The PDK used here is IHP SG13G2 with a modified .lib file: the timing, capacitance and power values were changed, while the .lef, .gds and wire RC files are unchanged. All results below are for the modified .lib, and differ from what the original PDK gives.

[src/rtl/alu_b_operand_stage.sv]
// alu_b_operand_stage: ID/EX operand-B select with rt forwarding, immediate extension, stall and flush
module alu_b_operand_stage #(
  parameter int WIDTH = 32,
  parameter int RA_W  = 5,
  parameter int IMM_W = 16
) (
  input  logic             clk,
  input  logic             reset,
  input  logic             stall,
  input  logic             flush,
  input  logic             in_valid,
  input  logic [RA_W-1:0]  rt_addr,
  input  logic [WIDTH-1:0] rt_data,
  input  logic [IMM_W-1:0] imm,
  input  logic [1:0]       ext_op,
  input  logic             b_sel,
  input  logic             mem_we,
  input  logic [RA_W-1:0]  mem_wa,
  input  logic [WIDTH-1:0] mem_wd,
  input  logic             wb_we,
  input  logic [RA_W-1:0]  wb_wa,
  input  logic [WIDTH-1:0] wb_wd,
  output logic [WIDTH-1:0] ex_b,
  output logic [WIDTH-1:0] ex_rt,
  output logic             ex_valid,
  output logic [1:0]       ex_fwd
);
  logic [WIDTH-1:0] fwd_rt, ext_imm, sel_b, ex_b_d, ex_b_q, ex_rt_d, ex_rt_q;
  logic [1:0] src, ex_fwd_d, ex_fwd_q;
  logic mem_hit, wb_hit, ex_valid_d, ex_valid_q;
  always_comb begin
    mem_hit = mem_we && mem_wa == rt_addr && rt_addr != '0;
    wb_hit = wb_we && wb_wa == rt_addr && rt_addr != '0;
    fwd_rt = mem_hit ? mem_wd : wb_hit ? wb_wd : rt_data;
    src = mem_hit ? 2'd1 : wb_hit ? 2'd2 : 2'd0;
    ext_imm = ext_op == 2'd0 ? WIDTH'(imm) :
              ext_op == 2'd1 ? {{(WIDTH-IMM_W){imm[IMM_W-1]}}, imm} :
              ext_op == 2'd2 ? WIDTH'({imm, {IMM_W{1'b0}}}) : WIDTH'(imm[10:6]);
    sel_b = b_sel ? ext_imm : fwd_rt;
    ex_b_d = flush ? '0 : stall ? ex_b_q : sel_b;
    ex_rt_d = flush ? '0 : stall ? ex_rt_q : fwd_rt;
    ex_valid_d = flush ? 1'b0 : stall ? ex_valid_q : in_valid;
    ex_fwd_d = flush ? 2'd0 : stall ? ex_fwd_q : b_sel ? 2'd0 : src;
  end
  always_ff @(posedge clk) begin
    if (reset) begin
      ex_b_q <= '0;
      ex_rt_q <= '0;
      ex_valid_q <= 1'b0;
      ex_fwd_q <= 2'd0;
    end else begin
      ex_b_q <= ex_b_d;
      ex_rt_q <= ex_rt_d;
      ex_valid_q <= ex_valid_d;
      ex_fwd_q <= ex_fwd_d;
    end
  end
  assign ex_b = ex_b_q;
  assign ex_rt = ex_rt_q;
  assign ex_valid = ex_valid_q;
  assign ex_fwd = ex_fwd_q;
endmodule

[config.mk]
export PLATFORM = ihp-sg13g2
export DESIGN_NAME = alu_b_operand_stage
export DESIGN_NICKNAME = d
export VERILOG_FILES = /design/src/rtl/alu_b_operand_stage.sv
export SDC_FILE = /design/constraint.sdc
export NUM_CORES = 1
export LEC_CHECK = 0
export ABC_CLOCK_PERIOD_IN_PS = 2800
export BUFFER_PORTS_ARGS = -buffer_cell sg13g2_buf_2
export CAP_MARGIN = 20
export CORE_MARGIN = 20
export CORE_UTILIZATION = 51
export CTS_CLUSTER_DIAMETER = 100
export DETAILED_ROUTE_END_ITERATION = 10
export LIB_FILES = /design/modified/sg13g2_stdcell_typ_1p20V_25C.lib
export PLACE_DENSITY = 0.81
export SLEW_MARGIN = 20
export SYNTH_ARGS = -nofsm -noshare
export SYNTH_HDL_FRONTEND = slang
export SYNTH_SLANG_ARGS = --single-unit
[constraint.sdc]
create_clock -name clk -period 2.8 [get_ports clk]
set_input_delay 0.56 -clock clk [delete_from_list [all_inputs] [get_ports clk]]
set_output_delay 0.56 -clock clk [all_outputs]
set_load 0.02 [all_outputs]
[ihp-sg13g2_excerpts/config.mk]
# From ihp-sg13g2/config.mk (excerpt)
# A value set with ?= is a default, which the design's own settings replace.
export DONT_USE_CELLS += \
sg13g2_lgcp_1 \
sg13g2_sighold \
sg13g2_slgcp_1 \
sg13g2_dfrbp_2
export IO_PLACER_V ?= Metal2
export IO_PLACER_H ?= Metal3
export CORE_MARGIN ?= 17.5
export PLACE_DENSITY ?= 0.65
export MIN_ROUTING_LAYER    ?= Metal2
export MAX_ROUTING_LAYER    ?= Metal5
[ihp-sg13g2_excerpts/tech.lef]
# From ihp-sg13g2/lef/sg13g2_tech.lef (excerpt)
LAYER Metal1
  TYPE ROUTING ;
  DIRECTION HORIZONTAL ;
  PITCH 0.42 ;
  WIDTH 0.16 ;
END Metal1
LAYER Metal2
  TYPE ROUTING ;
  DIRECTION VERTICAL ;
  PITCH 0.48 ;
  WIDTH 0.20 ;
END Metal2
LAYER Metal3
  TYPE ROUTING ;
  DIRECTION HORIZONTAL ;
  PITCH 0.42 ;
  WIDTH 0.20 ;
END Metal3
LAYER Metal4
  TYPE ROUTING ;
  DIRECTION VERTICAL ;
  PITCH 0.48 ;
  WIDTH 0.20 ;
END Metal4
LAYER Metal5
  TYPE ROUTING ;
  DIRECTION HORIZONTAL ;
  PITCH 0.42 ;
  WIDTH 0.20 ;
END Metal5
# From ihp-sg13g2/lef/sg13g2_stdcell.lef (excerpt)
SITE CoreSite
  CLASS CORE ;
  SIZE 0.48 BY 3.78 ;
END CoreSite
[ihp-sg13g2_excerpts/setRC.tcl]
# From ihp-sg13g2/setRC.tcl (excerpt)
# kohm/um and pF/um, for estimates until the routed wires are extracted.
set_layer_rc -layer Metal2 -resistance 2.53519E-03 -capacitance 1.69121E-04
set_layer_rc -layer Metal3 -resistance 1.54329E-03 -capacitance 1.82832E-04
set_layer_rc -layer Metal4 -resistance 6.31424E-04 -capacitance 1.66454E-04
set_layer_rc -layer Metal5 -resistance 6.84051E-04 -capacitance 8.57431E-05
set_wire_rc -signal -resistance 2.07259E-03 -capacitance 1.73072E-04
set_wire_rc -clock -resistance 2.48603E-03 -capacitance 1.44812E-04
[ihp-sg13g2_excerpts/modified/cells.lib]
/* modified .lib (not the original values) */
/* Excerpt of the modified library that the flow read. Cells: for some kinds of gate, the type with
   the most instances after synthesis. Some cells of the worst setup path after layout are included.
   Some of that path's arcs have their delay table, with only the index points near the path's slews
   and loads. Of an arc's conditions, only those that set its delay on the path are kept. The other
   tables are samples, cut to their first index points. Everything else is left out. */
/* /design/modified/sg13g2_stdcell_typ_1p20V_25C.lib (modified) */
library (sg13g2_stdcell_typ_1p20V_25C) {
  delay_model : table_lookup;
  capacitive_load_unit (1,pf);
  leakage_power_unit : "1pW";
  time_unit : "1ns";
  voltage_unit : "1V";
  input_threshold_pct_fall : 50;
  input_threshold_pct_rise : 50;
  nom_voltage : 1.2;
  output_threshold_pct_fall : 50;
  output_threshold_pct_rise : 50;
  slew_lower_threshold_pct_fall : 20;
  slew_lower_threshold_pct_rise : 20;
  slew_upper_threshold_pct_fall : 80;
  slew_upper_threshold_pct_rise : 80;
  power_lut_template (POWER_7x7ds1) {
    variable_1 : input_transition_time;
    variable_2 : total_output_net_capacitance;
  }
  lu_table_template (TIMING_DELAY_7x7ds1) {
    variable_1 : input_net_transition;
    variable_2 : total_output_net_capacitance;
  }
  power_lut_template (passive_POWER_7x1ds1) {
    variable_1 : input_transition_time;
  }
  cell (sg13g2_a21o_1) {
    area : 12.7008;
    pin (X) {
      direction : "output";
      function : "((A1*A2)+B1)";
      max_capacitance : 0.3;
      timing () {
        related_pin : "A1";
        timing_sense : positive_unate;
        timing_type : combinational;
        when : "!B1";
        cell_rise (TIMING_DELAY_7x7ds1) {
          index_1 ("0.174, 0.3294");
          index_2 ("0.001, 0.0234");
          values ( \
            "0.284134, 0.428012", \
            "0.35903, 0.505644" \
          );
        }
      }
    }
    pin (A1) {
      direction : "input";
      capacitance : 0.00233712;
      rise_capacitance : 0.00233058;
      fall_capacitance : 0.00234366;
    }
    pin (A2) {
      direction : "input";
      capacitance : 0.00241431;
      rise_capacitance : 0.0024522;
      fall_capacitance : 0.00237642;
    }
    pin (B1) {
      direction : "input";
      capacitance : 0.0022632;
      rise_capacitance : 0.00231853;
      fall_capacitance : 0.00220789;
    }
  }
  cell (sg13g2_a21oi_1) {
    area : 9.072;
    cell_leakage_power : 164.847;
    pin (Y) {
      direction : "output";
      function : "!((A1*A2)+B1)";
      max_capacitance : 0.3;
      internal_power () {
        related_pin : "B1";
        rise_power (POWER_7x7ds1) {
          index_1 ("0.0186, 0.0966, 0.174");
          index_2 ("0.001, 0.0234, 0.039");
          values ( \
            "0.0029985, 0.00359676, 0.00354158", \
            "0.00291902, 0.00326401, 0.00332823", \
            "0.00312493, 0.00316166, 0.00324122" \
          );
        }
      }
    }
    pin (A1) {
      direction : "input";
      capacitance : 0.00259197;
      rise_capacitance : 0.00256789;
      fall_capacitance : 0.00261605;
    }
    pin (A2) {
      direction : "input";
      capacitance : 0.00262256;
      rise_capacitance : 0.00266241;
      fall_capacitance : 0.00258272;
    }
    pin (B1) {
      direction : "input";
      capacitance : 0.00247533;
      rise_capacitance : 0.00253597;
      fall_capacitance : 0.0024147;
    }
  }
  cell (sg13g2_a221oi_1) {
    area : 14.5152;
    pin (Y) {
      direction : "output";
      function : "!((A1*A2)+(B1*B2)+C1)";
      max_capacitance : 0.3;
      timing () {
        related_pin : "B1";
        timing_sense : negative_unate;
        timing_type : combinational;
        when : "(A1 * !A2 * B2 * !C1)";
        cell_rise (TIMING_DELAY_7x7ds1) {
          index_1 ("0.174, 0.3294");
          index_2 ("0.001, 0.0234, 0.039");
          values ( \
            "0.283172, 0.703834, 0.980832", \
            "0.339876, 0.80456, 1.08724" \
          );
        }
      }
    }
    pin (A1) {
      direction : "input";
      capacitance : 0.00255123;
      rise_capacitance : 0.00252947;
      fall_capacitance : 0.00257299;
    }
    pin (A2) {
      direction : "input";
      capacitance : 0.00258212;
      rise_capacitance : 0.00262365;
      fall_capacitance : 0.0025406;
    }
    pin (B1) {
      direction : "input";
      capacitance : 0.0025151;
      rise_capacitance : 0.00250794;
      fall_capacitance : 0.00252225;
    }
    pin (B2) {
      direction : "input";
      capacitance : 0.00259771;
      rise_capacitance : 0.00265331;
      fall_capacitance : 0.00254211;
    }
    pin (C1) {
      direction : "input";
      capacitance : 0.00245607;
      rise_capacitance : 0.0025227;
      fall_capacitance : 0.00238945;
    }
  }
  cell (sg13g2_and2_1) {
    area : 9.072;
    cell_leakage_power : 328.888;
    pin (X) {
      direction : "output";
      function : "(A*B)";
      max_capacitance : 0.3;
      timing () {
        related_pin : "A";
        timing_sense : positive_unate;
        timing_type : combinational;
        cell_rise (TIMING_DELAY_7x7ds1) {
          index_1 ("0.0186, 0.0966, 0.174");
          index_2 ("0.001, 0.0234");
          values ( \
            "0.078231, 0.159397", \
            "0.116215, 0.198529", \
            "0.141141, 0.22443" \
          );
        }
      }
    }
    pin (A) {
      direction : "input";
      capacitance : 0.00241543;
      rise_capacitance : 0.00241715;
      fall_capacitance : 0.0024137;
    }
    pin (B) {
      direction : "input";
      capacitance : 0.00240931;
      rise_capacitance : 0.00246002;
      fall_capacitance : 0.0023586;
    }
  }
  cell (sg13g2_buf_1) {
    area : 7.2576;
    cell_leakage_power : 166.579;
    pin (X) {
      direction : "output";
      function : "A";
      max_capacitance : 0.3;
      timing () {
        related_pin : "A";
        timing_sense : positive_unate;
        timing_type : combinational;
        cell_rise (TIMING_DELAY_7x7ds1) {
          index_1 ("0.0966, 0.174, 0.3294, 0.6408");
          index_2 ("0.0234, 0.039");
          values ( \
            "0.20295, 0.26231", \
            "0.232259, 0.291506", \
            "0.275677, 0.334813", \
            "0.338651, 0.397279" \
          );
        }
      }
    }
    pin (A) {
      direction : "input";
      capacitance : 0.00194652;
      rise_capacitance : 0.00197175;
      fall_capacitance : 0.00192128;
    }
  }
  cell (sg13g2_dfrbpq_1) {
    area : 48.9888;
    cell_leakage_power : 633.04;
    pin (Q) {
      direction : "output";
      function : "IQ";
      max_capacitance : 0.3;
      timing () {
        related_pin : "CLK";
        timing_sense : non_unate;
        timing_type : rising_edge;
        cell_rise (TIMING_DELAY_7x7ds1) {
          index_1 ("0.0186, 0.0966");
          index_2 ("0.001, 0.0234, 0.039");
          values ( \
            "0.175069, 0.248143, 0.296657", \
            "0.217149, 0.290866, 0.33951" \
          );
        }
      }
    }
    pin (CLK) {
      direction : "input";
      capacitance : 0.00315744;
      rise_capacitance : 0.00338506;
      fall_capacitance : 0.00289187;
      internal_power () {
        rise_power (passive_POWER_7x1ds1) {
          index_1 ("0.0186, 0.0966");
          values ( \
            "0.0129248, 0.0124728" \
          );
        }
      }
    }
    pin (D) {
      direction : "input";
      capacitance : 0.00161837;
      rise_capacitance : 0.00160686;
      fall_capacitance : 0.00162988;
    }
    pin (RESET_B) {
      direction : "input";
      capacitance : 0.00579879;
      rise_capacitance : 0.00581011;
      fall_capacitance : 0.00578935;
    }
    ff (IQ,IQN) {
      clear : "RESET_B'";
      clocked_on : "CLK";
      next_state : "D";
    }
  }
  cell (sg13g2_inv_1) {
    area : 5.4432;
    cell_leakage_power : 123.486;
    pin (Y) {
      direction : "output";
      function : "!(A)";
      max_capacitance : 0.3;
      timing () {
        related_pin : "A";
        timing_sense : negative_unate;
        timing_type : combinational;
        cell_rise (TIMING_DELAY_7x7ds1) {
          index_1 ("0.0186, 0.0966, 0.174");
          index_2 ("0.001, 0.0234");
          values ( \
            "0.0263228, 0.108668", \
            "0.0509868, 0.163045", \
            "0.0633079, 0.206118" \
          );
        }
      }
    }
    pin (A) {
      direction : "input";
      capacitance : 0.0029248;
      rise_capacitance : 0.00297758;
      fall_capacitance : 0.00287202;
    }
  }
  cell (sg13g2_mux2_1) {
    area : 18.144;
    cell_leakage_power : 448.337;
    pin (X) {
      direction : "output";
      function : "(!S*A0)+(S*A1)";
      max_capacitance : 0.3;
      timing () {
        related_pin : "A0";
        timing_sense : positive_unate;
        timing_type : combinational;
        cell_rise (TIMING_DELAY_7x7ds1) {
          index_1 ("0.0186, 0.0966");
          index_2 ("0.001, 0.0234");
          values ( \
            "0.122865, 0.232691", \
            "0.178094, 0.288438" \
          );
        }
      }
    }
    pin (A0) {
      direction : "input";
      capacitance : 0.00275274;
      rise_capacitance : 0.00279478;
      fall_capacitance : 0.0027107;
    }
    pin (A1) {
      direction : "input";
      capacitance : 0.00285576;
      rise_capacitance : 0.00289763;
      fall_capacitance : 0.0028139;
    }
    pin (S) {
      direction : "input";
      capacitance : 0.00499981;
      rise_capacitance : 0.00504562;
      fall_capacitance : 0.00495399;
    }
  }
  cell (sg13g2_nand3_1) {
    area : 9.072;
    cell_leakage_power : 212.731;
    pin (Y) {
      direction : "output";
      function : "!(A*B*C)";
      max_capacitance : 0.3;
      timing () {
        related_pin : "B";
        timing_sense : negative_unate;
        timing_type : combinational;
        cell_fall (TIMING_DELAY_7x7ds1) {
          index_1 ("0.0186, 0.0966, 0.174");
          index_2 ("0.001, 0.0234");
          values ( \
            "0.0751739, 0.265987", \
            "0.111814, 0.314522", \
            "0.135976, 0.359002" \
          );
        }
      }
    }
    pin (A) {
      direction : "input";
      capacitance : 0.00273578;
      rise_capacitance : 0.00276995;
      fall_capacitance : 0.00270161;
    }
    pin (B) {
      direction : "input";
      capacitance : 0.00285902;
      rise_capacitance : 0.00295916;
      fall_capacitance : 0.00275887;
    }
    pin (C) {
      direction : "input";
      capacitance : 0.00283021;
      rise_capacitance : 0.00294524;
      fall_capacitance : 0.00271519;
    }
  }
  cell (sg13g2_nor2_1) {
    area : 7.2576;
    cell_leakage_power : 142.628;
    pin (Y) {
      direction : "output";
      function : "!(A+B)";
      max_capacitance : 0.3;
      timing () {
        related_pin : "A";
        timing_sense : negative_unate;
        timing_type : combinational;
        cell_fall (TIMING_DELAY_7x7ds1) {
          index_1 ("0.174, 0.3294, 0.6408");
          index_2 ("0.001, 0.0234");
          values ( \
            "0.0804806, 0.19196", \
            "0.104896, 0.25658", \
            "0.13785, 0.351605" \
          );
        }
      }
    }
    pin (A) {
      direction : "input";
      capacitance : 0.0026758;
      rise_capacitance : 0.00265072;
      fall_capacitance : 0.00270088;
    }
    pin (B) {
      direction : "input";
      capacitance : 0.00256877;
      rise_capacitance : 0.00263364;
      fall_capacitance : 0.0025039;
    }
  }
  cell (sg13g2_o21ai_1) {
    area : 9.072;
    cell_leakage_power : 183.628;
    pin (Y) {
      direction : "output";
      function : "!((A1+A2)*B1)";
      max_capacitance : 0.3;
      timing () {
        related_pin : "A1";
        timing_sense : negative_unate;
        timing_type : combinational;
        cell_rise (TIMING_DELAY_7x7ds1) {
          index_1 ("0.0186, 0.0966");
          index_2 ("0.001, 0.0234, 0.039");
          values ( \
            "0.0835519, 0.279534, 0.41373", \
            "0.119185, 0.32004, 0.45459" \
          );
        }
      }
      internal_power () {
        related_pin : "B1";
        rise_power (POWER_7x7ds1) {
          index_1 ("0.0186, 0.0966, 0.174");
          index_2 ("0.001, 0.0234");
          values ( \
            "0.00208863, 0.002722", \
            "0.00189948, 0.00243091", \
            "0.00208235, 0.00225251" \
          );
        }
      }
    }
    pin (A1) {
      direction : "input";
      capacitance : 0.00323669;
      rise_capacitance : 0.00332561;
      fall_capacitance : 0.00314776;
    }
    pin (A2) {
      direction : "input";
      capacitance : 0.00320698;
      rise_capacitance : 0.00338644;
      fall_capacitance : 0.00302751;
    }
    pin (B1) {
      direction : "input";
      capacitance : 0.00308124;
      rise_capacitance : 0.00316764;
      fall_capacitance : 0.00299485;
    }
  }
  cell (sg13g2_or2_1) {
    area : 9.072;
    cell_leakage_power : 173.491;
    pin (X) {
      direction : "output";
      function : "(A+B)";
      max_capacitance : 0.3;
      timing () {
        related_pin : "A";
        timing_sense : positive_unate;
        timing_type : combinational;
        cell_fall (TIMING_DELAY_7x7ds1) {
          index_1 ("0.0186, 0.0966");
          index_2 ("0.001, 0.0234");
          values ( \
            "0.156711, 0.265965", \
            "0.206329, 0.316973" \
          );
        }
      }
    }
    pin (A) {
      direction : "input";
      capacitance : 0.00237;
      rise_capacitance : 0.00236093;
      fall_capacitance : 0.00237906;
    }
    pin (B) {
      direction : "input";
      capacitance : 0.00220524;
      rise_capacitance : 0.002255;
      fall_capacitance : 0.00215546;
    }
  }
  cell (sg13g2_tiehi) {
    area : 7.2576;
    cell_leakage_power : 72.5826;
    pin (L_HI) {
      direction : "output";
      function : "1";
    }
  }
  cell (sg13g2_xor2_1) {
    area : 14.5152;
    cell_leakage_power : 336.367;
    pin (X) {
      direction : "output";
      function : "(A^B)";
      max_capacitance : 0.3;
      timing () {
        related_pin : "A";
        timing_sense : non_unate;
        timing_type : combinational;
        cell_rise (TIMING_DELAY_7x7ds1) {
          index_1 ("0.0186, 0.0966");
          index_2 ("0.001, 0.0234, 0.039");
          values ( \
            "0.0933747, 0.303161, 0.446842", \
            "0.13887, 0.35579, 0.499939" \
          );
        }
      }
    }
    pin (A) {
      direction : "input";
      capacitance : 0.00695178;
      rise_capacitance : 0.00703452;
      fall_capacitance : 0.00686902;
    }
    pin (B) {
      direction : "input";
      capacitance : 0.00621409;
      rise_capacitance : 0.00631229;
      fall_capacitance : 0.00611588;
    }
  }
}
Results with the modified .lib:
Word-level counts from Yosys, hierarchy flattened
Index checks and enable logic that the tools add are counted.
Word-level totals
  flip-flop bits (word level): 67
  input bits: 137
  output and inout bits: 67
  logic and storage cells: 24
Cells by class
  equality and inequality tests: 4
  mux-type cells: 9
  reductions and logical operators: 7
Operators with widths (number)
  $mux W32: 6
  $eq A5 B5 Y1: 2
  $mux W2: 3
  $reduce_bool A5 Y1: 1
  $logic_and A1 B1 Y1: 4
  $eq A2 B1 Y1 const B: 1
  $eq A2 B2 Y1 const B: 1
  $logic_not A2 Y1: 1
  $reduce_or A2 Y1: 1

Depth between registers and ports, before layout
  word-level depth: 6
  gate-level depth with buffers: 10
  depth with buffers taken out: 6

Worst setup path after synthesis
OpenSTA, ideal clock, no wires.
  kind: input to register
  start: in rt_addr[3]
  end: reg ex_b_q[11] (netlist: ex_b[11])
  setup time: 0.148 ns
  data arrival time: 2.089 ns
  data required time: 2.652 ns
  setup slack: 0.563 ns
  stages: 9
  buffers on the path: 3
  cells stage by stage: or2_1 > a221oi_1 > buf_4 > and2_2 > buf_8 > buf_16 > a21oi_2 > a221oi_1 > nor2_1
On the way
  cells in the longest elaborated chain, start to end: 6
  elaborated cells on any way between the ends: 10
  classes of those cells: 2 x eq/ne; 3 x mux; 5 x reduce/logical
RTL lines
  start: declaration: RTL line 12  | input logic [RA_W-1:0] rt_addr,
  $eq A5 B5 Y1: RTL line 33  | wb_hit = wb_we && wb_wa == rt_addr && rt_addr != '0;
  $logic_and A1 B1 Y1 (2 in a row): RTL line 33
  $mux W32: RTL line 34  | fwd_rt = mem_hit ? mem_wd : wb_hit ? wb_wd : rt_data;
  $mux W32 (*): RTL line 34
  $mux W32 (*): RTL line 39  | sel_b = b_sel ? ext_imm : fwd_rt;
  end signal: assignment: RTL line 47  | ex_b_q <= '0;
  end signal: assignment: RTL line 52  | ex_b_q <= ex_b_d;
  end: declaration: RTL line 28  | logic [WIDTH-1:0] fwd_rt, ext_imm, sel_b, ex_b_d, ex_b_q, ex_rt_d, ex_rt_q;
Mark *: on every way between the ends. The rest lies on a longest branch, timed or not.
A chain may end at the register's enable or synchronous reset.

Final worst setup path
  start: in rt_addr[0]
  end: reg ex_b_q[8] (netlist: ex_b[8])
The elaborated chain is that of the path after synthesis.

The excerpt's cells in the synthesized netlist
Cells by type
  o21ai_1: number 77, total area 698.5 µm²
  dfrbpq_1: number 67, total area 3282.2 µm²
  a21oi_1: number 54, total area 489.9 µm²
  nand3_1: number 51, total area 462.7 µm²
  buf_1: number 30, total area 217.7 µm²
  inv_1: number 24, total area 130.6 µm²
  nor2_1: number 23, total area 166.9 µm²
  a21o_1: number 22, total area 279.4 µm²
  and2_1: number 21, total area 190.5 µm²
  a221oi_1: number 16, total area 232.2 µm²
  or2_1: number 7, total area 63.5 µm²
  xor2_1: number 5, total area 72.6 µm²
  mux2_1: number 3, total area 54.4 µm²
  tiehi: number 1, total area 7.3 µm²
  types not in the excerpt (17): number 152, total area 1746.2 µm²
  total: number 553, total area 8094.8 µm²

Cell delays on the worst setup path of the routed design
Extracted parasitics: loads include the wires, and delays are computed at the effective capacitance, not at the whole load.
Launch
  kind: input to register
  input arrival: 0.5600 ns
Arc by arc
  buf_2: timing arc A to X, transitions fall to fall, input wire delay 0.0001 ns, input slew 0.0002 ns, fanout 4, load capacitance 0.0222 pF, cell delay 0.1098 ns, output arrival 0.6698 ns
  or2_1: timing arc A to X, transitions fall to fall, input wire delay 0.0002 ns, input slew 0.0615 ns, fanout 1, load capacitance 0.0038 pF, cell delay 0.1979 ns, output arrival 0.8680 ns
  a221oi_1: timing arc B2 to Y, transitions fall to rise, input wire delay 0.0000 ns, input slew 0.0508 ns, fanout 2, load capacitance 0.0079 pF, cell delay 0.3618 ns, output arrival 1.2298 ns
  buf_1: timing arc A to X, transitions rise to rise, input wire delay 0.0001 ns, input slew 0.3357 ns, fanout 6, load capacitance 0.0250 pF, cell delay 0.2828 ns, output arrival 1.5127 ns
  buf_1: timing arc A to X, transitions rise to rise, input wire delay 0.0003 ns, input slew 0.1494 ns, fanout 8, load capacitance 0.0364 pF, cell delay 0.2722 ns, output arrival 1.7852 ns
  a21o_1: timing arc A1 to X, transitions rise to rise, input wire delay 0.0007 ns, input slew 0.2099 ns, fanout 1, load capacitance 0.0048 pF, cell delay 0.3257 ns, output arrival 2.1116 ns
  nand3_1: timing arc B to Y, transitions rise to fall, input wire delay 0.0000 ns, input slew 0.0781 ns, fanout 2, load capacitance 0.0131 pF, cell delay 0.2110 ns, output arrival 2.3226 ns
  a221oi_1: timing arc B1 to Y, transitions fall to rise, input wire delay 0.0001 ns, input slew 0.2249 ns, fanout 1, load capacitance 0.0045 pF, cell delay 0.3704 ns, output arrival 2.6932 ns
  nor2_1: timing arc A to Y, transitions rise to fall, input wire delay 0.0000 ns, input slew 0.2664 ns, fanout 1, load capacitance 0.0035 pF, cell delay 0.1100 ns, output arrival 2.8033 ns
At the end point
  data arrival time: 2.8033 ns
  data required time: 3.1062 ns
  setup slack: 0.3030 ns

Results with the modified .lib:
==> results.md <==
* Largest family of logic cells by synthesized area: compound AO/OA/AOI/OAI gates
* Metal4 routed WL at 1.27 mm
* Root buffer cell: buf_4
* Fin util at 71.6%
* CP max FO at 8
* Nets at 1006
* Vias per cell at 5.82
* GR Util All Layers at 11.7%
* RSZ-0062 raised after global routing: no
* Post_cts resized at 0
* Worst setup path class: in -> reg
* Post-synthesis compound-gate area fraction at 27.1%
* Synth area leader: dfrbpq_1
* Largest net degree at the start of global routing at 17
* Seq/Total Area, Yosys at 40.5%
* Worst VDD drop at 0.00654 V
* Worst Hold Depth at 2
* Mapped cell area at 8100 um2
* Die width at 166 um
* Commonest non-fill, non-tap cells in the layout: buf_2, o21ai_1, buf_1, dfrbpq_1, tiehi
* Fillers at 750
* Residual DRC at 0
* Hold Path Class: reg -> reg
* Final worst path period share at 89.2%
* Final setup vio count at 0
* Initial antenna violation count at 0
* CTS buffer count at 17
* Ratio of cells with drive above 1 in the final layout at 29.3%
* Tmin final at 2.50 ns
* Least-Margin Pin Slew at 0.406 ns
* Xor and xnor area share after synthesis at 1.43%
* Top Ports at 204
* Die Area at 27600 um2
* Simple-gate area share of the yosys netlist at 19.9%
* Pwr/cell area at 252 nW/um2
* Ant diodes at 0
* Syn Area/Cell at 14.6 um2
* Routed len/inst at 27.9 um
* HPWL Detailed at 20.4 mm
* Critical path endpoint category: register
* Crit start category: input pin
* Core Area at 15200 um2
* Tot Pwr at 2.75 mW
* Non-Filler Instances at 880
* Final WL at 24.5 mm
* Metal3 wire len at 10.3 mm
* Worst-path clk slew at 0.05 ns
* HP Start: ex_rt[16]$_SDFFE_PP0N_
* Clock skew at 0 ns
* Top post-synthesis cells by area: dfrbpq_1, o21ai_1, a21oi_1, nand3_1, nand2_1
* FMAX at 400 MHz
* Worst setup path start: rt_addr[0]
* Depth of the CTS H-tree at 4
* Area share of the largest cell type after synthesis at 40.5%
* Initial Util at 53.2%
* Outcome: finished with violations
* Final ANT Viol Nets at 0
* Relative slew slack at 83.8%
* Clock tree sinks at 67
* Commonest non-fill, non-tap cell in the layout: buf_2
* Yosys warning total at 1
* R2R cell count at 3
* Worst-Skew Late Latency at 0.45 ns
* Mux cell area share after synthesis at 0.672%
* MaxCap Viol Count at 0
* Synth Instances at 553
* Hold_buf cts at 0
* Top_reg_cell synth: dfrbpq_1
* Crit path required time at 3.11 ns
* Tapcells at 0
* Drt first pass iters at 4
* Site Rows at 32
* Violated checks: max-fanout violations
* Max-fanout violation count at 1
* Placed instance count at 850
* Slew Limit Fails at 0
* RR Startpoint: ex_b[20]$_SDFFE_PP0N_
* Metal2 WL at 13.0 mm
* PortBufs at 203
* #FFs+latches synth at 67
* Vias in the first global route at 5084
* Total congestion overflow at 0
* Final Hold Viols at 0
* Layout area overhead at 34.6%
* CTS tree: done
* Final GP Congestion at 0.617
* Worst path arrival time at 2.80 ns
* CTS Buffer Depth at 2
* Vias at 5122
* First-pass GRT wire length at 36.5 mm
* Yosys cell types at 31
* P_leak at 463 nW
* Die Y at 166 um
* Post-CTS setup buffer count at 0
* Initial DRC Count at 384
power breakdown:
part / total (mW) / internal, mW / switching, mW
clock network: 0.864 / 0.558 / 0.305
registers: 1.57 / 1.56 / 0.0118
logic: 0.316 / 0.139 / 0.178
cell type report:
| type | instances | area [um2] | share of cell area (%) |
|---|---|---|---|
| inverters | 24 | 131 | 1.20 |
| repair buffers | 283 | 2440 | 22.4 |
| tie cells | 67 | 486 | 4.46 |
| flip-flops and latches | 67 | 3280 | 30.1 |
| clock buffers | 30 | 581 | 5.33 |
| multi-input cells | 409 | 3980 | 36.5 |
sequential cells by signal (all words and copies together), names as in the netlist:
| register | cells |
|---|---|
| ex_valid | 1 |
| ex_fwd | 2 |
| ex_b | 32 |
| ex_rt | 32 |
metrics by stage:
stage | worst slack [ns] | hold slack, ns | area, um2 | TNS (ns)
floorplan | 0.563 | 0.412 | 8570 | 0
global placement | 0.0995 | 0.343 | 10300 | 0
detailed placement | -0.0702 | 0.348 | 10300 | -0.186
CTS | 0.351 | 0.364 | 10900 | 0
global route | 0.120 | 0.388 | 10900 | 0
finish | 0.303 | 0.366 | 10900 | 0
Yosys cell counts, types with 13 or more instances:
library cell and count:
o21ai_1 77, dfrbpq_1 67, a21oi_1 54, nand3_1 51, nand2_1 47, buf_1 30, a22oi_1 27, inv_1 24
nor2_1 23, a21o_1 22, and2_1 21, nand2b_1 20, a221oi_1 16, a21oi_2 13
logic make-up (layout without fill, tap and decap cells):
kind of cell    after synthesis  count (layout)
compound gates              210             210
simple gates                188             188
buf+inv                      76             337
flops                        67              67
xor+xnor                      8               8
mux                           3               3
other cells                   1              67
path summary, 6_finish.rpt:
path,endpoint,slack (ns)
max,ex_b[8]$_SDFFE_PP0N_,0.30
min,ex_rt[16]$_SDFFE_PP0N_,0.37
max reg2reg,ex_b[20]$_SDFFE_PP0N_,1.99
min reg2reg,ex_rt[16]$_SDFFE_PP0N_,0.37
metal layers:
layer	global-route usage [%]	vias up	share of wire, %
Metal1	-	2581	-
Metal2	31.3	2327	53
Metal3	17.1	214	42
Metal4	0.276	0	5.2
Metal5	0	-	0
worst max-delay path, cell delays in order:
cell	delay, ns
buf_2	0.11
or2_1	0.20
a221oi_1	0.36
buf_1	0.28
buf_1	0.27
a21o_1	0.33
nand3_1	0.21
a221oi_1	0.37
nor2_1	0.11
Note: power is estimated with default switching activity, not from simulation.
